==> config.mk <==
export PLATFORM = ihp-sg13g2
export DESIGN_NAME = hazard_sched
export DESIGN_NICKNAME = d
export VERILOG_FILES = /design/src/rtl/hazard_sched.sv
export SDC_FILE = /design/constraint.sdc
export NUM_CORES = 1
export LEC_CHECK = 0
export BUFFER_PORTS_ARGS = -buffer_cell sg13g2_buf_4
export CORE_MARGIN = 20
export CORE_UTILIZATION = 57
export DETAILED_ROUTE_END_ITERATION = 12
export GPL_TIMING_DRIVEN = 0
export PLACE_DENSITY = 0.86
export SLEW_MARGIN = 20
export SYNTH_ARGS = -nofsm -noshare
export SYNTH_HDL_FRONTEND = slang
export SYNTH_SLANG_ARGS = --single-unit
==> constraint.sdc <==
create_clock -name clk -period 2.3 [get_ports clk]
set_input_delay 0.23 -clock clk [delete_from_list [all_inputs] [get_ports clk]]
set_output_delay 0.23 -clock clk [all_outputs]
set_load 0.02 [all_outputs]
==> src/rtl/hazard_sched.sv <==
// hazard_sched
// Pipeline hazard scheduler for the 5-stage core. It tracks the instructions
// in EX, MEM and WB in a small scoreboard and uses it to stall decode on RAW
// hazards, because there is no forwarding network. It also flushes IF/ID on
// jumps and taken branches, freezes everything while data memory is busy, and
// drains the pipeline after a halt.
//
// Ports
//   clk, rst_n        clock (rising edge), asynchronous active-low reset
//   id_*              decoded fields of the instruction held in IF/ID
//   mem_busy          data memory not ready; freeze the whole pipeline
//   pc_en, ifid_en    PC and IF/ID write enables
//   ifid_flush        load a NOP into IF/ID at the next edge
//   idex_bubble       load a NOP into ID/EX at the next edge
//   pipe_en           EX/MEM and MEM/WB latch enable
//   halted            registered; the core has fully drained after a halt
//   stall_cnt         registered saturating count of stall cycles
//   state             registered; 00 RUN, 01 DRAIN, 10 HALTED
module hazard_sched (
    input  logic        clk,
    input  logic        rst_n,
    input  logic        id_valid,
    input  logic [2:0]  id_rs,
    input  logic [2:0]  id_rt,
    input  logic        id_use_rs,
    input  logic        id_use_rt,
    input  logic        id_regWrite,
    input  logic [2:0]  id_writereg,
    input  logic        id_flush,
    input  logic        id_br_taken,
    input  logic        id_halt,
    input  logic        mem_busy,
    output logic        pc_en,
    output logic        ifid_en,
    output logic        ifid_flush,
    output logic        idex_bubble,
    output logic        pipe_en,
    output logic        halted,
    output logic [15:0] stall_cnt,
    output logic [1:0]  state
);

    typedef enum logic [1:0] {
        ST_RUN    = 2'b00,
        ST_DRAIN  = 2'b01,
        ST_HALTED = 2'b10
    } state_t;

    state_t state_q, state_d;
    logic        halted_q, halted_d;
    logic [15:0] stall_q, stall_d;

    // Scoreboard entries: index 0 = EX, 1 = MEM, 2 = WB.
    logic [2:0]      occ_q, occ_d;
    logic [2:0]      wr_q,  wr_d;
    logic [2:0][2:0] dst_q, dst_d;

    logic       hit_rs, hit_rt, hazard;
    logic       ex_occ, ex_wr;
    logic [2:0] ex_dst;

    // WB is not checked: the register file bypasses WB to decode.
    always_comb begin
        hit_rs = (wr_q[0] && (dst_q[0] == id_rs)) || (wr_q[1] && (dst_q[1] == id_rs));
        hit_rt = (wr_q[0] && (dst_q[0] == id_rt)) || (wr_q[1] && (dst_q[1] == id_rt));
        hazard = id_valid && ((id_use_rs && hit_rs) || (id_use_rt && hit_rt));
    end

    always_comb begin
        pc_en       = 1'b0;
        ifid_en     = 1'b0;
        ifid_flush  = 1'b0;
        idex_bubble = 1'b0;
        pipe_en     = 1'b0;
        ex_occ      = 1'b0;
        ex_wr       = 1'b0;
        ex_dst      = 3'd0;
        state_d     = state_q;
        halted_d    = halted_q;
        stall_d     = stall_q;

        case (state_q)
            ST_RUN: begin
                if (mem_busy || hazard) begin
                    if (stall_q != 16'hFFFF) begin
                        stall_d = stall_q + 16'd1;
                    end
                end
                if (mem_busy) begin
                    // full freeze: every enable stays low
                end else if (hazard) begin
                    // hold PC/IF-ID, let older instructions move on
                    idex_bubble = 1'b1;
                    pipe_en     = 1'b1;
                end else begin
                    pipe_en = 1'b1;
                    ex_occ  = id_valid;
                    ex_wr   = id_valid && id_regWrite;
                    ex_dst  = id_writereg;
                    if (id_valid && id_halt) begin
                        // halt enters EX; nothing behind it is fetched
                        ifid_en    = 1'b1;
                        ifid_flush = 1'b1;
                        state_d    = ST_DRAIN;
                    end else if (id_valid && (id_flush || id_br_taken)) begin
                        pc_en      = 1'b1;
                        ifid_en    = 1'b1;
                        ifid_flush = 1'b1;
                    end else begin
                        pc_en   = 1'b1;
                        ifid_en = 1'b1;
                    end
                end
            end
            ST_DRAIN: begin
                idex_bubble = 1'b1;
                pipe_en     = !mem_busy;
                if (occ_q == 3'b000) begin
                    state_d  = ST_HALTED;
                    halted_d = 1'b1;
                end
            end
            ST_HALTED: begin
                idex_bubble = 1'b1;
                halted_d    = 1'b1;
            end
            default: begin
                state_d = ST_RUN;
            end
        endcase
    end

    always_comb begin
        occ_d = occ_q;
        wr_d  = wr_q;
        dst_d = dst_q;
        if (pipe_en) begin
            occ_d = {occ_q[1], occ_q[0], ex_occ};
            wr_d  = {wr_q[1], wr_q[0], ex_wr};
            dst_d = {dst_q[1], dst_q[0], ex_dst};
        end
    end

    always_ff @(posedge clk or negedge rst_n) begin
        if (!rst_n) begin
            state_q  <= ST_RUN;
            halted_q <= 1'b0;
            stall_q  <= 16'd0;
            occ_q    <= 3'b000;
            wr_q     <= 3'b000;
            dst_q    <= '0;
        end else begin
            state_q  <= state_d;
            halted_q <= halted_d;
            stall_q  <= stall_d;
            occ_q    <= occ_d;
            wr_q     <= wr_d;
            dst_q    <= dst_d;
        end
    end

    assign halted    = halted_q;
    assign stall_cnt = stall_q;
    assign state     = state_q;

endmodule

==> ihp-sg13g2_excerpts/config.mk <==
# Excerpt of ihp-sg13g2/config.mk
# The design's config.mk overrides what is set with ?=.
export DONT_USE_CELLS += \
sg13g2_lgcp_1 \
sg13g2_sighold \
sg13g2_slgcp_1 \
sg13g2_dfrbp_2
export CORE_MARGIN ?= 17.5
export PLACE_DENSITY ?= 0.65
export MIN_ROUTING_LAYER    ?= Metal2
export MAX_ROUTING_LAYER    ?= Metal5
==> ihp-sg13g2_excerpts/tech.lef <==
# Excerpt of ihp-sg13g2/lef/sg13g2_tech.lef
LAYER Metal2
  TYPE ROUTING ;
  DIRECTION VERTICAL ;
  PITCH 0.48 ;
  WIDTH 0.20 ;
END Metal2
LAYER Metal3
  TYPE ROUTING ;
  DIRECTION HORIZONTAL ;
  PITCH 0.42 ;
  WIDTH 0.20 ;
END Metal3
LAYER Metal4
  TYPE ROUTING ;
  DIRECTION VERTICAL ;
  PITCH 0.48 ;
  WIDTH 0.20 ;
END Metal4
LAYER Metal5
  TYPE ROUTING ;
  DIRECTION HORIZONTAL ;
  PITCH 0.42 ;
  WIDTH 0.20 ;
END Metal5
# Excerpt of ihp-sg13g2/lef/sg13g2_stdcell.lef
SITE CoreSite
  CLASS CORE ;
  SIZE 0.48 BY 3.78 ;
END CoreSite
==> ihp-sg13g2_excerpts/setRC.tcl <==
# Excerpt of ihp-sg13g2/setRC.tcl
# Resistance in kohm and capacitance in pF, per um of wire. Final timing uses extracted values instead.
set_layer_rc -layer Metal2 -resistance 2.53519E-03 -capacitance 1.69121E-04
set_layer_rc -layer Metal3 -resistance 1.54329E-03 -capacitance 1.82832E-04
set_layer_rc -layer Metal4 -resistance 6.31424E-04 -capacitance 1.66454E-04
set_layer_rc -layer Metal5 -resistance 6.84051E-04 -capacitance 8.57431E-05
set_wire_rc -signal -resistance 2.07259E-03 -capacitance 1.73072E-04
set_wire_rc -clock -resistance 2.48603E-03 -capacitance 1.44812E-04
==> ihp-sg13g2_excerpts/cells.lib <==
/* Excerpt of the cell library that the flow read, with its values unchanged. Cells: for some kinds
   of gate, the type with the most total area after synthesis of run 1. Some cells of the worst
   setup path after synthesis of run 1 are included. Some of that path's arcs have their delay
   table, with only the index points near the path's slews and loads. Other cells, attributes and
   tables are omitted. */
/* ihp-sg13g2/lib/sg13g2_stdcell_typ_1p20V_25C.lib */
library (sg13g2_stdcell_typ_1p20V_25C) {
  delay_model : table_lookup;
  capacitive_load_unit (1,pf);
  leakage_power_unit : "1pW";
  time_unit : "1ns";
  voltage_unit : "1V";
  nom_temperature : 25;
  nom_voltage : 1.2;
  operating_conditions (sg13g2_stdcell_typ_1p20V_25C) {
    process : 1;
    temperature : 25;
    voltage : 1.2;
  }
  lu_table_template (TIMING_DELAY_7x7ds1) {
    variable_1 : input_net_transition;
    variable_2 : total_output_net_capacitance;
  }
  cell (sg13g2_buf_1) {
    area : 7.2576;
    pin (X) {
      direction : "output";
      function : "A";
      timing () {
        related_pin : "A";
        timing_sense : positive_unate;
        timing_type : combinational;
        cell_fall (TIMING_DELAY_7x7ds1) {
          index_1 ("0.0186, 0.0966, 0.174");
          index_2 ("0.001, 0.0234, 0.039");
          values ( \
            "0.0526983, 0.107891, 0.142774", \
            "0.0854813, 0.142136, 0.177085", \
            "0.105421, 0.163464, 0.198522" \
          );
        }
      }
    }
    pin (A) {
      direction : "input";
      capacitance : 0.00226339;
    }
  }
  cell (sg13g2_dfrbpq_1) {
    area : 48.9888;
    cell_leakage_power : 510.516;
    pin (Q) {
      direction : "output";
      function : "IQ";
      timing () {
        related_pin : "CLK";
        timing_sense : non_unate;
        timing_type : rising_edge;
        cell_fall (TIMING_DELAY_7x7ds1) {
          index_1 ("0.0186, 0.0966, 0.174");
          index_2 ("0.0234, 0.039");
          values ( \
            "0.209118, 0.243731", \
            "0.246853, 0.281603", \
            "0.272107, 0.306819" \
          );
        }
      }
    }
    pin (CLK) {
      direction : "input";
      capacitance : 0.00276968;
    }
    pin (D) {
      direction : "input";
      capacitance : 0.00141962;
    }
    pin (RESET_B) {
      direction : "input";
      capacitance : 0.00508666;
    }
    ff (IQ,IQN) {
      clear : "RESET_B'";
      clocked_on : "CLK";
      next_state : "D";
    }
  }
  cell (sg13g2_inv_1) {
    area : 5.4432;
    pin (Y) {
      direction : "output";
      function : "!(A)";
      timing () {
        related_pin : "A";
        timing_sense : negative_unate;
        timing_type : combinational;
        cell_rise (TIMING_DELAY_7x7ds1) {
          index_1 ("0.0186, 0.0966");
          index_2 ("0.0234, 0.039, 0.0648, 0.108");
          values ( \
            "0.0848969, 0.128137, 0.199515, 0.318905", \
            "0.127379, 0.172342, 0.243951, 0.363448" \
          );
        }
      }
    }
    pin (A) {
      direction : "input";
      capacitance : 0.00286745;
    }
  }
  cell (sg13g2_mux2_1) {
    area : 18.144;
    cell_leakage_power : 246.339;
    pin (X) {
      direction : "output";
      function : "(!S*A0)+(S*A1)";
    }
    pin (A0) {
      direction : "input";
      capacitance : 0.00278055;
    }
    pin (A1) {
      direction : "input";
      capacitance : 0.00288461;
    }
    pin (S) {
      direction : "input";
      capacitance : 0.00505031;
    }
  }
  cell (sg13g2_nand3_1) {
    area : 9.072;
    pin (Y) {
      direction : "output";
      function : "!(A*B*C)";
      timing () {
        related_pin : "B";
        timing_sense : negative_unate;
        timing_type : combinational;
        cell_fall (TIMING_DELAY_7x7ds1) {
          index_1 ("0.174, 0.3294");
          index_2 ("0.001, 0.0234");
          values ( \
            "0.0964369, 0.254611", \
            "0.119542, 0.308527" \
          );
        }
      }
    }
    pin (A) {
      direction : "input";
      capacitance : 0.00287977;
    }
    pin (B) {
      direction : "input";
      capacitance : 0.00300949;
    }
    pin (C) {
      direction : "input";
      capacitance : 0.00297917;
    }
  }
  cell (sg13g2_nand4_1) {
    area : 10.8864;
    cell_leakage_power : 91.5718;
    pin (Y) {
      direction : "output";
      function : "!(A*B*C*D)";
    }
    pin (A) {
      direction : "input";
      capacitance : 0.00287103;
    }
    pin (B) {
      direction : "input";
      capacitance : 0.00301034;
    }
    pin (C) {
      direction : "input";
      capacitance : 0.00302907;
    }
    pin (D) {
      direction : "input";
      capacitance : 0.00299934;
    }
  }
  cell (sg13g2_nor3_1) {
    area : 9.072;
    pin (Y) {
      direction : "output";
      function : "!(A+B+C)";
      timing () {
        related_pin : "B";
        timing_sense : negative_unate;
        timing_type : combinational;
        cell_rise (TIMING_DELAY_7x7ds1) {
          index_1 ("0.0186, 0.0966");
          index_2 ("0.001, 0.0234");
          values ( \
            "0.0713288, 0.270165", \
            "0.0964829, 0.298894" \
          );
        }
      }
    }
    pin (A) {
      direction : "input";
      capacitance : 0.00301098;
    }
    pin (B) {
      direction : "input";
      capacitance : 0.00302226;
    }
    pin (C) {
      direction : "input";
      capacitance : 0.00289876;
    }
  }
  cell (sg13g2_o21ai_1) {
    area : 9.072;
    cell_leakage_power : 126.64;
    pin (Y) {
      direction : "output";
      function : "!((A1+A2)*B1)";
    }
    pin (A1) {
      direction : "input";
      capacitance : 0.00337155;
    }
    pin (A2) {
      direction : "input";
      capacitance : 0.0033406;
    }
    pin (B1) {
      direction : "input";
      capacitance : 0.00320963;
    }
  }
  cell (sg13g2_or2_1) {
    area : 9.072;
    pin (X) {
      direction : "output";
      function : "(A+B)";
      timing () {
        related_pin : "A";
        timing_sense : positive_unate;
        timing_type : combinational;
        cell_fall (TIMING_DELAY_7x7ds1) {
          index_1 ("0.0966, 0.174");
          index_2 ("0.001, 0.0234, 0.039");
          values ( \
            "0.122088, 0.187558, 0.223618", \
            "0.142595, 0.209748, 0.246085" \
          );
        }
      }
    }
    pin (A) {
      direction : "input";
      capacitance : 0.00246875;
    }
    pin (B) {
      direction : "input";
      capacitance : 0.00229712;
    }
  }
  cell (sg13g2_xnor2_1) {
    area : 14.5152;
    cell_leakage_power : 194.767;
    pin (Y) {
      direction : "output";
      function : "!(A^B)";
    }
    pin (A) {
      direction : "input";
      capacitance : 0.00562179;
    }
    pin (B) {
      direction : "input";
      capacitance : 0.00508831;
    }
  }
}
# Use of the excerpt's cells after synthesis of run 1
# synth_cells_by_type
lib_cell	n	area_um2
dfrbpq_1	30	1469.7
xnor2_1	18	261.3
mux2_1	7	127.0
o21ai_1	11	99.8
nand4_1	7	76.2
nand3_1	8	72.6
inv_1	12	65.3
nor3_1	3	27.2
or2_1	3	27.2
buf_1	2	14.5
types not in the excerpt (21)	52	564.3
all cells	153	2805.1

# Cell delays on the worst setup path before layout of run 1
# Ideal clock, no wire load.
# synth_launch
path_kind	reg-to-output
launch_clk_at_ns	0.0000
# synth_arcs
lib_cell	pins	edge_in_out	input_transition_ns	output_load_pF	cell_delay_ns
dfrbpq_1	CLK->Q	rise->fall	0.0000	0.0333	0.2220
or2_1	A->X	fall->fall	0.1080	0.0022	0.1287
buf_1	A->X	fall->fall	0.0269	0.0221	0.1084
inv_1	A->Y	fall->rise	0.0762	0.0517	0.1960
nand3_1	B->Y	rise->fall	0.2167	0.0022	0.1120
buf_1	A->X	fall->fall	0.0691	0.0246	0.1326
nor3_1	B->Y	fall->rise	0.0836	0.0200	0.2635
# synth_path_end
arrival_ns	1.1632
required_ns	2.0700
slack_ns	0.9068

==> impl_metrics.json, run 1 <==
{
  "outcome": "finished, final reports clean",
  "drtIter0Drc": 85,
  "clk_latency_ns": 0.22,
  "numClockSinks": 30,
  "n_antenna_cell": 0,
  "multi_input_area_um2": 1220,
  "dr_wl_metal3_um": 2300,
  "dp_hpwl_um": 4330,
  "cts_max_path_buffers": 2,
  "first_pass_iters": 4,
  "synthTopCellsByArea": "dfrbpq_1, xnor2_1, mux2_1",
  "rsz0062_at_grt": "no",
  "metal2_length_um": 2820,
  "place.gp.congestion": 0.546,
  "power.internal_mw": 0.857,
  "ys_seq_area_frac": 0.524,
  "initial_core_util": 0.627,
  "htreeDepth": 3,
  "holdWs_ns": 0.183,
  "drt_wl_total_um": 5340,
  "fp.dieH_um": 110,
  "grt_pass1_vias": 1382,
  "setup-tns-final_ns": 0,
  "p_total_mw": 0.987,
  "grt_pass1_wl_um": 8520,
  "fin_area_um2": 3600,
  "setup_viol": 0,
  "fin_ws_ns": 0.653,
  "cts_buffers": 9,
  "final_cell_mix": "buf_4, dfrbpq_1, xnor2_1",
  "p_leak_nw": 86.2,
  "postCtsSetupRepairBufs": 0,
  "p_seq_frac": 0.701,
  "drive_gt1_frac": 0.274,
  "finalHoldViolCount": 0,
  "ir_worst_vdd_mv": 5.93,
  "grt_max_degree": 9,
  "drv_fanout": 0,
  "synth_cell_types": 31,
  "powerDensity_nw_per_um2": 274,
  "skew_ns": 0.00228,
  "wl_metal4_um": 224,
  "final_common_cell": "buf_4",
  "antenna_found_initial": 0,
  "drv_cap": 0,
  "synth_nets": 172,
  "cts_root_buffer": "buf_4",
  "synth_area_um2": 2810,
  "max_freq_ghz": 0.607,
  "startpoint_type": "flop",
  "drc_errors": 0,
  "cp.arrival_ns": 1.42,
  "track_usage": 0.0649,
  "die_x_um": 110,
  "p_switching_mw": 0.130,
  "ys_ff_latch": 30,
  "clkPwrFrac": 0.263,
  "comb_power_share": 0.036,
  "core-area_um2": 4470,
  "cts_resized": 0,
  "netSwitchingFraction": 0.132,
  "slew_viol_final": 0,
  "final_cells": 212,
  "yosysTopAreaCellShare": 0.524,
  "worstSetupEndpointType": "output port",
  "n_fill_cell": 159,
  "overflow": 0,
  "yosys.area.top_type": "dfrbpq_1",
  "die-area_um2": 12100,
  "syn2layout_area_growth_pct": 28.3,
  "final_core_util": 0.805,
  "nWellTaps": 0,
  "place_area_um2": 3460,
  "nets": 231,
  "routedWlPerCell_um": 25.2,
  "slew_headroom": 0.901,
  "regArea_um2": 1470,
  "worstSetupPathType": "reg2out",
  "ys_warn_count": 1,
  "placed_cells": 201,
  "place_ws_ns": 0.799,
  "ios": 43,
  "min_period_ns": 1.65,
  "cts_tree": "done",
  "syn_area_per_cell_um2": 18.3,
  "worstHoldPathType": "in2reg",
  "vias": 1273,
  "ant_nets": 0,
  "row_count": 17,
  "syn_inst": 153,
  "ctsHoldBuffers": 0,
  "min_period_over_period": 0.716,
  "io_buffers": 42,
  "clkTransAtPathRegs_ns": 0.03,
  "cp_data_required_time_ns": 2.07,
  "critPathMaxFanout": 8,
  "worst_slew_pin_slew_ns": 0.249,
  "vias_per_cell": 6.00
}
layer usage:
layer   vias up  track usage  share of wire
Metal5        -            0              0
Metal4        0      0.00432          0.042
Metal1      667            -              -
Metal2      565        0.168           0.53
Metal3       41       0.0971           0.43
power groups by stage:
stage | registers [mW] | logic [mW] | clock network, mW
6_report | 0.692 | 0.0351 | 0.260
4_1_cts | 0.692 | 0.0353 | 0.266
3_5_place_dp | 0.699 | 0.0350 | 0
2_1_floorplan | 0.700 | 0.00623 | 0
3_3_place_gp | 0.699 | 0.0319 | 0
5_1_grt | 0.691 | 0.0384 | 0.286
registers in the layout (all words and copies together), names as in the netlist:
| signal | cells |
|---|---|
| halted | 1 |
| dst_q | 6 |
| wr_q | 2 |
| state | 2 |
| occ_q | 3 |
| stall_cnt | 16 |
path summary, 6_finish.rpt:
path	from	to	slack [ns]	cells past startpoint
worst max-delay path	state[1]	ifid_flush	0.65	7
worst min-delay path	id_regWrite	wr_q[0]	0.18	3
worst max register to register	dst_q[5]	stall_cnt[7]	0.85	9
worst min register to register	stall_cnt[10]	stall_cnt[10]	0.30	1
max in group asynchronous	rst_n	state[0]	1.48	4
min in group asynchronous	rst_n	stall_cnt[9]	0.33	2
area by class of cell:
cell class                      count  area share
Sequential cell                    30       0.408
Inverter                           12      0.0181
Timing Repair Buffer               48       0.181
Multi-Input combinational cell    107       0.338
Buffer                              4      0.0146
Clock buffer                        9      0.0363
Clock inverter                      2     0.00302
cells by family after synthesis:
| family | after synthesis | share of synthesized area |
|---|---|---|
| AOI/OAI and AO/OA | 17 | 0.0602 |
| xor gates and xnor gates | 24 | 0.124 |
| buffers and inverters | 16 | 0.0420 |
| DFF | 30 | 0.524 |
| muxes | 7 | 0.0453 |
| and+or+nand+nor | 59 | 0.204 |
synth_stat cells:
cell	number
a21o_1	1
a21oi_1	3
a21oi_2	1
a221oi_1	1
and2_1	2
and3_1	1
and4_1	2
and4_2	1
buf_1	2
buf_4	1
buf_8	1
dfrbpq_1	30
inv_1	12
mux2_1	7
nand2_1	9
nand2b_1	4
nand3_1	8
nand3b_1	4
nand4_1	7
nor2_1	5
nor2_2	1
nor2b_1	4
nor2b_2	1
nor3_1	3
nor4_1	2
o21ai_1	11
or2_1	3
or2_2	1
or3_1	1
xnor2_1	18
xor2_1	6
worst max-delay path: stages, from the launching register on:
cell and delay (ns):
dfrbpq_1 0.22, or2_1 0.12, buf_1 0.12, inv_1 0.20
nand3_1 0.12, buf_1 0.15, nor3_1 0.13, buf_4 0.13
No activity file was read; power rests on OpenSTA's default activity.
==> run 2: changes to the inputs <==
CORE_UTILIZATION = 48   (was 57)
PLACE_DENSITY = 0.77   (was 0.86)
clock period = 1.5 ns   (was 2.3 ns; I/O delays follow)
==> run 2 against run 1 <==
Effect of this change: cell count rose by 0.94%; global-route usage fell by 0.85 points; critical path depth did not move; wire length fell by 0.13%; register-to-register slack got worse by 0.74 ns; hold slack got worse by 0.074 ns; total power rose by 54%; sequential power rose by 53%; count of clock-buffer cells in the layout did not move; non-clock buffer count rose by 2; sequential share of layout area fell by 0.21 points; critical path type unchanged.
==> impl_metrics.json, run 2 (synthesis results as in run 1) <==
{
  "cts_max_path_buffers": 2,
  "cp.arrival_ns": 1.25,
  "nets": 233,
  "drive_gt1_frac": 0.318,
  "antenna_found_initial": 0,
  "track_usage": 0.0564,
  "initial_core_util": 0.515,
  "final_cells": 214,
  "cts_root_buffer": "buf_4",
  "fp.dieH_um": 116,
  "cp_data_required_time_ns": 1.35,
  "power.internal_mw": 1.31,
  "vias": 1268,
  "grt_pass1_wl_um": 8370,
  "p_leak_nw": 139,
  "clk_latency_ns": 0.22,
  "netSwitchingFraction": 0.137,
  "skew_ns": 0.00357,
  "critPathMaxFanout": 4,
  "clkPwrFrac": 0.267,
  "cts_buffers": 9,
  "routedWlPerCell_um": 24.9,
  "max_freq_ghz": 0.712,
  "worstSetupPathType": "reg2out",
  "io_buffers": 42,
  "min_period_over_period": 0.936,
  "placed_cells": 201,
  "powerDensity_nw_per_um2": 418,
  "holdWs_ns": 0.108,
  "largest_reg_flops": 16,
  "finalHoldViolCount": 0,
  "core-area_um2": 5450,
  "final_common_cell": "buf_4",
  "drtIter0Drc": 85,
  "setup_viol": 0,
  "worstSetupEndpointType": "output port",
  "worst_slew_pin_slew_ns": 0.237,
  "drv_fanout": 0,
  "p_seq_frac": 0.697,
  "comb_power_share": 0.036,
  "htreeDepth": 3,
  "n_fill_cell": 264,
  "startpoint_type": "flop",
  "worstHoldPathType": "in2reg",
  "clkTransAtPathRegs_ns": 0.04,
  "die_x_um": 116,
  "outcome": "finished, final reports clean",
  "slew_headroom": 0.905,
  "dp_hpwl_um": 4350,
  "slew_viol_final": 0,
  "grt_pass1_vias": 1332,
  "drc_errors": 0,
  "row_count": 19,
  "ios": 43,
  "final_cell_mix": "buf_4, dfrbpq_1, xnor2_1",
  "syn2layout_area_growth_pct": 29.9,
  "ir_worst_vdd_mv": 3.93,
  "die-area_um2": 13600,
  "drv_cap": 0,
  "overflow": 0,
  "grt_max_degree": 9,
  "rsz0062_at_grt": "yes",
  "n_antenna_cell": 0,
  "p_total_mw": 1.52,
  "vias_per_cell": 5.93,
  "p_switching_mw": 0.208,
  "numClockSinks": 30,
  "place.gp.congestion": 0.589,
  "nWellTaps": 0,
  "first_pass_iters": 4,
  "drt_wl_total_um": 5330,
  "ant_nets": 0,
  "cts_tree": "done",
  "min_period_ns": 1.40
}
-- run 2: cell count changes in the layout (fill, tap and decap cells not counted), sizes merged --
cell	delta
buf	+2
-- run 2: path summary, 6_finish.rpt --
| kind | from | to | slack (ns) | cells past startpoint |
|---|---|---|---|---|
| worst max register to register | dst_q[5] | stall_cnt[3] | 0.11 | 9 |
| worst max-delay path | dst_q[5] | pc_en | 0.1 | 7 |
| worst min register to register | stall_cnt[10] | stall_cnt[10] | 0.30 | 1 |
| max in group asynchronous | rst_n | halted | 0.97 | 3 |
| worst min-delay path | id_writereg[1] | dst_q[1] | 0.11 | 3 |
| min in group asynchronous | rst_n | stall_cnt[12] | 0.46 | 3 |
-- run 2: power by group through the flow --
stage	registers, mW	logic, mW	clock network [mW]
global placement	1.07	0.0494	0
finish	1.06	0.0543	0.407
detailed placement	1.07	0.0544	0
global route	1.06	0.0588	0.450
CTS	1.06	0.0543	0.416
floorplan	1.07	0.00954	0
-- run 2: what timing repair did --
item	CTS	global route
setup buffers	1	2
setup endpoints to repair	3	9
pin swaps	1	4
hold buffers	0	0
resized for setup	1	10
-- run 2: critical path, cell delays in order (launching register included) --
cell and delay, ns:
dfrbpq_2 0.20, xnor2_1 0.10, nand4_1 0.07, a21oi_2 0.09, o21ai_1 0.14, nand3_1 0.19, a21oi_1 0.11, buf_4 0.13
-- run 2: per-layer routing --
| layer | GRT usage | vias up | wire length (µm) |
|---|---|---|---|
| Metal2 | 0.137 | 585 | 2660 |
| Metal4 | 0 | 0 | 92 |
| Metal5 | 0 | - | 0 |
| Metal3 | 0.0936 | 22 | 2580 |
| Metal1 | - | 661 | - |
-- run 2: cell type report --
cell class,instances,area [µm²],share of cell area
flip-flops and latches,30,1480,0.406
plain buffers,3,45.4,0.0124
clock buffers,9,131,0.0358
repair buffers,51,677,0.186
multi-input cells,107,1230,0.337
clock inverters,2,10.9,0.00299
inverters,12,70.8,0.0194
-- run 2: metrics by stage --
step                 util  setup WS (ns)  instance area (µm²)  setup TNS, ns
floorplan               -          0.187                 2810              0
finish              0.669         0.0955                 3650              0
CTS                 0.661         0.0222                 3600              0
global placement    0.627          0.150                 3410              0
detailed placement  0.635         0.0364                 3460              0
global route        0.669        -0.0132                 3650        -0.0179
==> run 3: changes to the inputs <==
CELL_PAD_IN_SITES_DETAIL_PLACEMENT = 1   (was default)
CELL_PAD_IN_SITES_GLOBAL_PLACEMENT = 1   (was default)
CORE_ASPECT_RATIO = 1.4   (was default)
CORE_UTILIZATION = 38   (was 48)
PLACE_DENSITY = default   (was 0.77)
PLACE_DENSITY_LB_ADDON = 0.1   (was default)
==> run 3 against run 2 <==
Effect of this change: the run now ends with negative setup slack unresolved; non-clock buffer count up 10; cell count rose by 4.7%; global-route usage hardly changed; total power rose by 0.64%.
==> impl_metrics.json, run 3 (synthesis results as in run 1) <==
{
  "ir_worst_vdd_mv": 6.85,
  "clk_latency_ns": 0.22,
  "final_common_cell": "buf_4",
  "cts_root_buffer": "buf_4",
  "ant_nets": 0,
  "antenna_found_initial": 0,
  "min_period_over_period": 1.01,
  "io_buffers": 42,
  "worst_slew_pin_slew_ns": 0.294,
  "cts_tree": "done",
  "drv_cap": 0,
  "powerDensity_nw_per_um2": 399,
  "slew_viol_final": 0,
  "cpPeakStageDelay_ns": 0.20,
  "die_x_um": 113,
  "drv_fanout": 0,
  "dr_wl_metal3_um": 2470,
  "n_antenna_cell": 0,
  "overflow": 0,
  "vias": 1327,
  "fin_ws_ns": -0.00873,
  "htreeDepth": 3,
  "slew_headroom": 0.883,
  "p_total_mw": 1.53,
  "drc_errors": 0,
  "crit_slowest_cell": "dfrbpq_2",
  "max_freq_ghz": 0.663,
  "worstSetupEndpointType": "output port",
  "topRoutingLayerUsed": "Metal4",
  "path_cells": "xnor2_1 -> nand4_1 -> a21oi_2 -> o21ai_1 -> nand3_1 -> buf_8 -> nor3_2 -> buf_4",
  "clkTransAtPathRegs_ns": 0.04,
  "track_usage": 0.0568,
  "r2r_slack_ns": 0.09,
  "setup_viol": 2,
  "ctsHoldBuffers": 0,
  "largest_reg_flops": 16,
  "min_period_ns": 1.51,
  "final_cell_mix": "buf_4, dfrbpq_1, xnor2_1",
  "skew_ns": 0.00443,
  "place.gp.congestion": 0.490,
  "worstSetupPathType": "reg2out",
  "routedWlPerCell_um": 28.6,
  "cp-endpoint": "ifid_flush",
  "nets": 243,
  "cp_data_required_time_ns": 1.35,
  "p_leak_nw": 208,
  "critPathMaxFanout": 4,
  "core-area_um2": 7080,
  "syn2layout_area_growth_pct": 36.8,
  "holdWs_ns": 0.106,
  "grt_pass1_vias": 1338,
  "row_count": 26,
  "r2r_end": "stall_cnt[13]",
  "vias_per_cell": 5.92,
  "wl_metal4_um": 84,
  "dp_hpwl_um": 4880,
  "fp.dieH_um": 142,
  "nWellTaps": 0,
  "drt_wl_total_um": 6400,
  "die-area_um2": 16000,
  "place_area_um2": 3450,
  "finalHoldViolCount": 0,
  "reg2reg_depth": 10,
  "fin_area_um2": 3840,
  "outcome": "finished with violations",
  "placed_cells": 200,
  "final_cells": 224,
  "initial_core_util": 0.396,
  "first_pass_iters": 4,
  "violations": "negative setup slack",
  "rsz0062_at_grt": "yes",
  "setup-tns-final_ns": -0.0164,
  "grt_pass1_wl_um": 9350,
  "ios": 43,
  "numClockSinks": 30,
  "startpoint_type": "flop",
  "metal2_length_um": 3850,
  "grt_max_degree": 9,
  "place_ws_ns": -0.0272,
  "final_core_util": 0.542,
  "cts_max_path_buffers": 2,
  "drtIter0Drc": 47,
  "cp.arrival_ns": 1.36,
  "worstHoldPathType": "in2reg",
  "startpoint": "dst_q[2]",
  "cts_buffers": 9,
  "r2r-start": "dst_q[1]",
  "drive_gt1_frac": 0.335
}
run 3: power by group:
| group | switching (mW) | internal, mW |
|---|---|---|
| registers | 0 | 1.06 |
| logic | 0.0268 | 0.0296 |
| clock network | 0.192 | 0.223 |
| total | 0.218 | 1.31 |
run 3: how the worst min path moves through the flow:
stage                   startpoint       endpoint  depth (start not counted)
global route        id_writereg[1]       dst_q[1]                          3
finish              id_writereg[0]       dst_q[0]                          3
detailed placement   stall_cnt[10]  stall_cnt[10]                          1
floorplan                    rst_n       dst_q[0]                          0
CTS                 id_writereg[0]       dst_q[0]                          3
global placement     stall_cnt[10]  stall_cnt[10]                          1
run 3: what timing repair did:
action,4_1_cts,5_1_grt
setup buffers,1,14
pin swaps,1,14
gates resized for setup,6,18
setup endpoints to repair,5,11
run 3: routing by layer:
| metal | up-vias | GRT usage |
|---|---|---|
| Metal5 | - | 0 |
| Metal4 | 0 | 0 |
| Metal3 | 14 | 0.0764 |
| Metal2 | 624 | 0.162 |
| Metal1 | 689 | - |
run 3: cell type report:
cell class	instances	area (µm²)
fillers	467	3240
repair buffers	60	804
clock buffers	9	131
multi-input cells	107	1270
flip-flops and latches	30	1480
plain buffers	4	68.9
clock inverters	2	10.9
inverters	12	70.8
run 3: worst max-delay path, delay by kind of cell (launching register included):
family          cells  cell delay [ns]
simple gates        3             0.34
compound gates      2             0.25
buf+inv             2             0.25
flops               1             0.20
xor+xnor            1             0.11
